## config.mk

```make
export PLATFORM = ihp-sg13g2
export DESIGN_NAME = alu_overflow_monitor
export DESIGN_NICKNAME = d
export VERILOG_FILES = /design/src/rtl/alu_overflow_monitor.sv
export SDC_FILE = /design/constraint.sdc
export NUM_CORES = 1
export LEC_CHECK = 0
export BUFFER_PORTS_ARGS = -buffer_cell sg13g2_buf_2
export CAP_MARGIN = 25
export CORE_ASPECT_RATIO = 1.25
export CORE_MARGIN = 22
export CORE_UTILIZATION = 45
export CTS_CLUSTER_DIAMETER = 100
export DETAILED_ROUTE_END_ITERATION = 7
export PLACE_DENSITY = 0.75
export SLEW_MARGIN = 20
export SYNTH_ARGS = -nofsm -noshare
export SYNTH_HDL_FRONTEND = slang
export SYNTH_SLANG_ARGS = --single-unit
```

## constraint.sdc

```tcl
create_clock -name clk -period 1.8 [get_ports clk]
set_input_delay 0.36 -clock clk [delete_from_list [all_inputs] [get_ports clk]]
set_output_delay 0.36 -clock clk [all_outputs]
set_load 0.05 [all_outputs]
```

## src/rtl/alu_overflow_monitor.sv

```systemverilog
// Registered add/sub/logic stage with valid/ready handshake, signed overflow
// detection, and sticky/saturating overflow statistics. Optional: OVF_SATURATE_EN.
module alu_overflow_monitor #(
  parameter int unsigned WIDTH = 4,
  parameter int unsigned CNT_W = 8
) (
  input  logic             clk,
  input  logic             rst,
  input  logic             in_valid,
  output logic             in_ready,
  input  logic [1:0]       opCode,
  input  logic [WIDTH-1:0] A,
  input  logic [WIDTH-1:0] B,
  output logic             out_valid,
  input  logic             out_ready,
  output logic [WIDTH-1:0] Y,
  output logic             CarryOUT,
  output logic             overflow,
  output logic             zero,
  output logic             negative,
  input  logic             clr_stat,
  output logic             ovf_sticky,
  output logic [CNT_W-1:0] ovf_count
);

  localparam int unsigned MSB = WIDTH - 1;

  localparam logic [1:0] OP_AND = 2'b00;
  localparam logic [1:0] OP_OR  = 2'b01;
  localparam logic [1:0] OP_ADD = 2'b10;
  localparam logic [1:0] OP_SUB = 2'b11;

  logic             accept;
  logic             is_sub;
  logic [WIDTH-1:0] b_op;
  logic [WIDTH:0]   sum_ext;
  logic [WIDTH-1:0] y_c;
  logic             carry_c;
  logic             ovf_c;

  // No skid buffer: a new operand is taken only when the output slot frees up.
  assign in_ready = !out_valid || out_ready;
  assign accept   = in_valid && in_ready;

  // Subtraction reuses the adder as A + ~B + 1.
  assign is_sub  = (opCode == OP_SUB);
  assign b_op    = is_sub ? ~B : B;
  assign sum_ext = (WIDTH+1)'(A) + (WIDTH+1)'(b_op) + (WIDTH+1)'(is_sub);

  // Result and flag selection for the current operands.
  always_comb begin
    y_c     = '0;
    carry_c = 1'b0;
    ovf_c   = 1'b0;
    case (opCode)
      OP_AND: y_c = A & B;
      OP_OR:  y_c = A | B;
      OP_ADD: begin
        carry_c = sum_ext[WIDTH];
        ovf_c   = (A[MSB] == B[MSB]) && (sum_ext[MSB] != A[MSB]);
        y_c     = sum_ext[WIDTH-1:0];
      end
      default: begin
        carry_c = sum_ext[WIDTH];
        ovf_c   = (A[MSB] != B[MSB]) && (sum_ext[MSB] != A[MSB]);
        y_c     = sum_ext[WIDTH-1:0];
      end
    endcase
`ifdef OVF_SATURATE_EN
    // Clamp toward the sign of A: positive overflow -> max, negative -> min.
    if (ovf_c) begin
      y_c = A[MSB] ? {1'b1, {(WIDTH-1){1'b0}}} : {1'b0, {(WIDTH-1){1'b1}}};
    end
`endif
  end

  // Output register: load on accept, hold under backpressure, drop on transfer.
  always_ff @(posedge clk) begin
    if (rst) begin
      out_valid <= 1'b0;
      Y         <= '0;
      CarryOUT  <= 1'b0;
      overflow  <= 1'b0;
      zero      <= 1'b0;
      negative  <= 1'b0;
    end else if (accept) begin
      out_valid <= 1'b1;
      Y         <= y_c;
      CarryOUT  <= carry_c;
      overflow  <= ovf_c;
      zero      <= (y_c == '0);
      negative  <= y_c[MSB];
    end else if (out_ready) begin
      out_valid <= 1'b0;
    end
  end

  // Statistics: a same-cycle overflow event takes precedence over a clear.
  always_ff @(posedge clk) begin
    if (rst) begin
      ovf_sticky <= 1'b0;
      ovf_count  <= '0;
    end else if (accept && ovf_c) begin
      ovf_sticky <= 1'b1;
      if (clr_stat) begin
        ovf_count <= CNT_W'(1);
      end else if (!(&ovf_count)) begin
        ovf_count <= ovf_count + CNT_W'(1);
      end
    end else if (clr_stat) begin
      ovf_sticky <= 1'b0;
      ovf_count  <= '0;
    end
  end

endmodule

```

# After elaboration in Yosys (flattened, before gate mapping)
# Index checks and enable logic that the tools add are counted.
# classes
n_addsub	3
reduce_logical	13
n_eq_ne	7
bitwise_logic	3
mux	12
# ops
op	n
$mux W8	4
$add A8 B1 Y8 const B	1
$pmux W4 S2	1
$reduce_and A8 Y1	1
$add A4 B4 Y5	1
$add A5 B1 Y5	1
$mux W1	5
$and A4 B4 Y4	1
$eq A2 B2 Y1 const B	2
$logic_and A1 B1 Y1	4
$logic_not A4 Y1	1
$mux W4	1
$not A4 Y4	1
$or A4 B4 Y4	1
$reduce_bool A2 Y1	2
$eq A2 B1 Y1 const B	1
$logic_not A2 Y1	1
$ne A1 B1 Y1	2
$ne A2 B2 Y1 const B	1
$pmux W1 S2	1
$reduce_and A2 Y1	1
$reduce_or A2 Y1	1
$eq A1 B1 Y1	1
$logic_not A1 Y1	1
$logic_or A1 B1 Y1	1
# totals
input_bits	15
ff_bits	18
wordCells	46
out_inout_bits	19

# Depth between registers and ports, before layout
# Gate-level depths: netlist (run 1).
# depth
ltp_word	10
ltp_mapped	10

# Worst setup path after synthesis (run 1)
# No wires, ideal clock.
# synth_path
path_type	input to register
start	in A[0]
end	reg ovf_count[6]
required_ns	1.662
cell_stages	10
arrival_ns	1.547
setup_slack_ns	0.115
path_cell_list	buf_16 -> a21oi_2 -> o21ai_1 -> and3_2 -> mux2_1 -> mux2_2 -> mux2_1 -> buf_4 -> nand4_1 -> a221oi_1
# synth_via
elab_chain_cells	8
elab_cells_between_ends	10
# synth_rtl
item	line	rtl
start, declared	12	input logic [WIDTH-1:0] A,
$add A4 B4 Y5 *	48	assign sum_ext = (WIDTH+1)'(A) + (WIDTH+1)'(b_op) + (WIDTH+1)'(is_sub);
$add A5 B1 Y5 *	48	
$ne A1 B1 Y1 *	60, 65	
$logic_and A1 B1 Y1 (on tied branches)	65, 60	
$pmux W1 S2 *	55	case (opCode)
$logic_and A1 B1 Y1 *	103	end else if (accept && ovf_c) begin
$reduce_bool A2 Y1 (no source line)	-	
$reduce_and A2 Y1 (no source line)	-	
end signal, assigned	108	ovf_count <= ovf_count + CNT_W'(1);
end, declared	23	output logic [CNT_W-1:0] ovf_count
# Every way passes the cells marked *; elsewhere a longest branch is shown, timed or not.
# A chain may end at the register's enable or synchronous reset.

# Worst setup path in the final report (run 1)
# layout_path
start	in A[1]
end	reg ovf_count[6]
# The elaborated chain is that of the path after synthesis.

==> results.json, run 1 <==
{
  "dp_cells": 257,
  "yosysTopAreaCellShare": 0.301,
  "yosysSeqAreaShare": 0.301,
  "clkTransAtPathRegs_ns": 0.04,
  "cp.required_ns": 1.84,
  "clk_latency_ns": 0.19,
  "rrSetupSlack_ns": 0.50,
  "viasPerCell": 5.47,
  "period_share": 0.891,
  "drv_fanout": 0,
  "max_freq_mhz": 624,
  "hp-class": "reg2reg",
  "antenna_cells": 0,
  "cts_max_level": 2,
  "status": "finished, final reports clean",
  "synthCells": 198,
  "dr.pass1.iters": 4,
  "post-dp-hpwl_um": 4430,
  "ir_worst_vdd_mv": 1.48,
  "cp_max_fo": 6,
  "cellLeakagePower_nw": 189,
  "holdPathEnd": "Y[1]",
  "crit_path_max_incr_delay_ns": 0.20,
  "holdPathStages": 2,
  "drv_cap": 0,
  "rsz0062_at_grt": "no",
  "nFillCells": 380,
  "grt_pass1_wl_um": 8730,
  "io_pins": 34,
  "crit_path_frequent_cell": "mux2_1",
  "clk_root_buffer_cell": "buf_4",
  "cts_buffer_depth": 2,
  "netlist_area_um2": 2770,
  "final_layout_size_suffix_gt1_frac": 0.170,
  "cp-end-kind": "register",
  "ys_ff_latch": 17,
  "core_area_um2": 6050,
  "p_per_area_nw_per_um2": 289,
  "taps": 0,
  "dieHeight_um": 132,
  "layout.nets": 279,
  "crit_type": "in2reg",
  "min_from": "Y[1]",
  "setup_viol": 0,
  "yosysTopAreaCell": "dfrbpq_1",
  "gp_congestion": 0.485,
  "ff2ff_path_depth": 7,
  "post_drt_wl_per_cell_um": 19.9,
  "cts_resized": 0,
  "grt_antenna_before_repair": 0,
  "fin_cells": 265,
  "clock_sinks": 17,
  "wl_um": 5280,
  "cts_hold_buf": 0,
  "grtUsageTotal": 0.0516,
  "grt_max_degree": 9,
  "crit_chain": "buf_2, a21oi_2, o21ai_1, and3_2, mux2_1, mux2_2, mux2_1, nand4_1, a221oi_1",
  "r2r_end": "ovf_count[3]",
  "drt_iter0_drc": 61,
  "fp.dieArea_um2": 15000,
  "groute.layer.metal3.usage": 0.0646,
  "rows": 23,
  "regArea_um2": 833,
  "postSynthAreaPerCell_um2": 14.0,
  "multiInputGateArea_um2": 1570,
  "yosysWarningCount": 1,
  "cp_data_arrival_time_ns": 1.64,
  "start_kind": "input pin",
  "ys_types": 34,
  "grt_overflow": 0,
  "total_power_w": 0.000916,
  "slew_headroom": 0.910,
  "tns_ns": 0,
  "ant_nets": 0,
  "portBuffers": 33,
  "layout_min_cycle_time_ns": 1.60,
  "dr_total_vias": 1450,
  "postCtsSetupBuffers": 0,
  "mostFrequentLayoutCells": "33 x buf_2, 24 x buf_1, 20 x nor2_1",
  "ys_top_cells_by_area": "dfrbpq_1 30%, a21oi_1 5.2%, nor2_1 5.2%, buf_16 4.9%, mux2_1 4.6%",
  "synthFlopType": "dfrbpq_1",
  "worst_path_max_delay_cell": "and3_2",
  "slew_violations": 0,
  "cts_buffers": 5,
  "grt_pass1_vias": 1464,
  "cts_tree": "built",
  "syn_to_final_growth_pct": 14.5,
  "design_area_um2": 3170,
  "initial_utilization": 0.457,
  "hold_viol": 0,
  "final_common_cell": "buf_2",
  "gr-usage-metal4": 0,
  "die_w_um": 114,
  "grtUsagemetal2": 0.152,
  "placed_area_um2": 3080,
  "drc": 0,
  "grt.busiest_layer": "Metal2",
  "r2r_start": "ovf_count[0]",
  "worst_slew_pin_slew_ns": 0.226,
  "skew_ns": 0.00667
}
==> sequential cells by signal, indices dropped and copies added, names as in the netlist <==
name,count
Y,4
out_valid,1
overflow,1
CarryOUT,1
ovf_count,8
zero,1
ovf_sticky,1
==> synthesized netlist by cell type (2+ instances only) <==
library cell,count
and3_1,3
buf_8,2
a21o_1,5
nor3_1,6
xor2_1,3
nor2_1,20
nand2_1,16
inv_1,15
xnor2_1,4
nor2b_1,2
nand2b_1,5
and2_1,8
buf_1,5
or2_1,2
buf_4,4
dfrbpq_1,17
o21ai_1,11
mux2_1,7
and4_1,3
a221oi_1,7
a22oi_1,4
a21oi_2,2
a21oi_1,16
nand4_1,2
nand3_1,11
buf_16,3
nor4_1,4
nand3b_1,5
==> critical path: cells and delay by family <==
family,cells,cell delay [ns]
buf+inv,1,0.09
mux,3,0.50
simple gates,2,0.33
compound gates,3,0.37
==> metal layers <==
metal / up-vias / share of wire / wire length [um]
Metal5: - / 0 / 0
Metal4: 0 / 0.020 / 108
Metal3: 22 / 0.37 / 1950
Metal2: 613 / 0.61 / 3220
Metal1: 815 / - / -
==> worst max path at each step <==
stage / startpoint / end
finish: A[1] / ovf_count[6]
global route: B[0] / zero
CTS: A[1] / ovf_count[6]
detailed placement: A[1] / ovf_count[6]
global placement: A[1] / ovf_count[0]
floorplan: A[0] / ovf_count[6]
==> area by class of cell <==
| cell class | instances | share of cell area |
|---|---|---|
| multi-input cells | 151 | 0.495 |
| flip-flops and latches | 17 | 0.263 |
| repair buffers | 57 | 0.150 |
| tie cells | 17 | 0.0390 |
| inverters | 15 | 0.0258 |
| clock buffers | 5 | 0.0229 |
| clock inverters | 3 | 0.00516 |
==> report_power, final <==
group	internal [W]	switching, W
registers	0.000525	0.00000423
clock network	0.000107	0.0000913
logic	0.0000724	0.000116
total	0.000705	0.000211
==> through the flow <==
| step | hold slack (ns) | utilization | setup WS [ns] |
|---|---|---|---|
| after floorplan | 0.428 | - | 0.115 |
| after global placement | 0.289 | 0.509 | 0.0310 |
| after detailed placement | 0.289 | 0.509 | 0.0104 |
| after CTS | 0.300 | 0.523 | 0.198 |
| after global routing | 0.327 | 0.523 | 0.106 |
| final | 0.296 | 0.523 | 0.196 |
==> cells by family (layout without fill, tap and decap cells) <==
| kind of cell | Yosys count | count (layout) | share of synthesized area |
|---|---|---|---|
| simple gates | 91 | 91 | 0.302 |
| compound gates | 45 | 45 | 0.174 |
| buf+inv | 29 | 80 | 0.130 |
| flops | 17 | 17 | 0.301 |
| mux | 8 | 8 | 0.0532 |
| xor+xnor | 7 | 7 | 0.0367 |
| other cells | 1 | 17 | 0.00262 |
(Power assumes the default switching activity.)
==> run 2: changes to the inputs <==
Clock period 1.8 ns to 1.6 ns, I/O delays scaled along.
==> run 2 against run 1 <==
  * Worst hold slack lost 0.0051 ns
  * Critical path depth grew 3
  * Non-clock buffer count grew 19
  * Via count grew 6.7%
  * Flip-flop and latch count is the same
  * Cell count grew 7.2%
  * Core utilization grew 3.6 points
  * First-iteration DRC count shrank 3.3%
  * Die area is the same
  * Global-route usage shrank 0.12 points
  * Critical path type unchanged
  * Largest cell class unchanged
  * Highest routed layer unchanged
==> results.json, run 2 (synthesis results as in run 1) <==
{
  "layout.nets": 298,
  "rows": 23,
  "core_area_um2": 6050,
  "cp_data_arrival_time_ns": 1.61,
  "crit_path_frequent_cell": "buf_1",
  "r2r_end": "ovf_count[3]",
  "grt_pass1_vias": 1496,
  "clkTransAtPathRegs_ns": 0.04,
  "taps": 0,
  "finalCoreUtilization": 0.559,
  "p_sw_frac": 0.230,
  "crit_chain": "buf_8, a21oi_2, o21ai_1, buf_1, nand4_1, a22oi_1, buf_1, nor2_1, nand3b_1, buf_1, nor4_2, nor3_2",
  "comb_power_share": 0.226,
  "seq_power_share": 0.565,
  "ff2ff_path_depth": 7,
  "cp_max_fo": 6,
  "mostFrequentLayoutCells": "39 x buf_1, 34 x buf_2, 20 x nor2_1",
  "r2r_start": "ovf_count[0]",
  "antenna_cells": 0,
  "dr.pass1.iters": 4,
  "skew_ns": 0.00120,
  "portBuffers": 33,
  "rrSetupSlack_ns": 0.32,
  "fp.dieArea_um2": 15000,
  "post_drt_wl_per_cell_um": 18.9,
  "drc": 0,
  "clock_sinks": 17,
  "cts_buffer_depth": 2,
  "p_per_area_nw_per_um2": 312,
  "setup_viol": 0,
  "grt_pass1_wl_um": 8730,
  "wl_um": 5380,
  "nFillCells": 360,
  "syn_to_final_growth_pct": 22.3,
  "start_kind": "input pin",
  "crit_start": "B[1]",
  "final_layout_size_suffix_gt1_frac": 0.187,
  "drv_cap": 0,
  "gp_congestion": 0.499,
  "period_share": 0.967,
  "max_freq_mhz": 647,
  "dr_total_vias": 1547,
  "power_frac_clock": 0.209,
  "initial_utilization": 0.457,
  "top_register": "ovf_count",
  "status": "finished, final reports clean",
  "cts_max_level": 2,
  "grtUsageTotal": 0.0504,
  "cellLeakagePower_nw": 181,
  "final_common_cell": "buf_1",
  "power_switching_w": 0.000243,
  "worst_path_max_delay_cell": "a22oi_1",
  "drt_iter0_drc": 59,
  "hold_viol": 0,
  "slew_headroom": 0.917,
  "ant_nets": 0,
  "io_pins": 34,
  "clk_latency_ns": 0.18,
  "clk_root_buffer_cell": "buf_4",
  "reg.largest.list": "ovf_count x8, Y x4",
  "crit_type": "in2reg",
  "drv_fanout": 0,
  "slew_violations": 0,
  "worst_slew_pin_slew_ns": 0.209,
  "die_w_um": 114,
  "cts_tree": "built",
  "cp.required_ns": 1.66,
  "grt_antenna_before_repair": 0,
  "grt_max_degree": 9,
  "layout_min_cycle_time_ns": 1.55,
  "cts_hold_buf": 0,
  "grt_overflow": 0,
  "post-dp-hpwl_um": 4460,
  "viasPerCell": 5.45,
  "cp-end-kind": "register",
  "hp-class": "in2reg",
  "crit_end": "Y[3]",
  "dieHeight_um": 132,
  "cts_buffers": 5,
  "largest_reg_flops": 8,
  "p_int_w": 0.000811,
  "holdWs_ns": 0.291,
  "ir_worst_vdd_mv": 1.44,
  "crit_path_max_incr_delay_ns": 0.22
}
## run 2: cell count changes in the layout (fill, tap and decap cells not counted), sizes merged
cell,before,now
buf,62,81
## run 2: routing by layer
layer | wire length [um] | GRT usage | part of all wire | vias up
Metal1 | - | - | - | 854
Metal2 | 3210 | 0.141 | 0.60 | 674
Metal3 | 2070 | 0.0685 | 0.38 | 19
Metal4 | 97 | 0 | 0.018 | 0
Metal5 | 0 | 0 | 0 | -
## run 2: area by class of cell
| type | count | area [um^2] | share of cell area |
|---|---|---|---|
| clock buffer | 5 | 72.6 | 0.0215 |
| clock inverter | 3 | 16.3 | 0.00483 |
| inverter | 15 | 81.6 | 0.0241 |
| multi-input combinational | 151 | 1590 | 0.471 |
| sequential | 17 | 833 | 0.246 |
| tie | 17 | 123 | 0.0365 |
| timing repair buffer | 76 | 662 | 0.196 |
## run 2: repair_timing
item | CTS | global route
endpoints found under the setup margin | 0 | 7
setup buffers | 0 | 4
resized for setup | 0 | 10
## run 2: power groups by stage
stage | clock network [W] | registers, W | logic [W]
after global placement | 0 | 0.000602 | 0.000221
final | 0.000220 | 0.000596 | 0.000238
after CTS | 0.000226 | 0.000596 | 0.000224
after detailed placement | 0 | 0.000603 | 0.000223
after floorplan | 0 | 0.000624 | 0.000149
after global routing | 0.000243 | 0.000597 | 0.000262
## run 2: worst min path at each step
| stage | cells after the start | from | to |
|---|---|---|---|
| floorplan | 2 | in_valid | out_valid |
| global placement | 2 | Y[1] | Y[1] |
| detailed placement | 2 | Y[1] | Y[1] |
| CTS | 2 | rst | out_valid |
| global route | 2 | rst | Y[1] |
| finish | 2 | rst | out_valid |
## run 2: per-stage QoR
step           setup slack [ns]  instances  TNS, ns  instance area (um^2)  power (W)
5_1_grt                 -0.0417        284  -0.0568                  3380    0.00110
3_5_place_dp             -0.113        272    -1.04                  3190   0.000826
3_3_place_gp             -0.110        272   -0.764                  3190   0.000823
4_1_cts                  0.0808        280        0                  3280    0.00105
6_report                 0.0534        284        0                  3380    0.00105
2_1_floorplan           -0.0348        214  -0.0546                  2890   0.000774
## run 2: critical path, delay by kind of cell
family          cells  cell delay [ns]
simple gates        5             0.47
buf+inv             4             0.39
compound gates      3             0.42
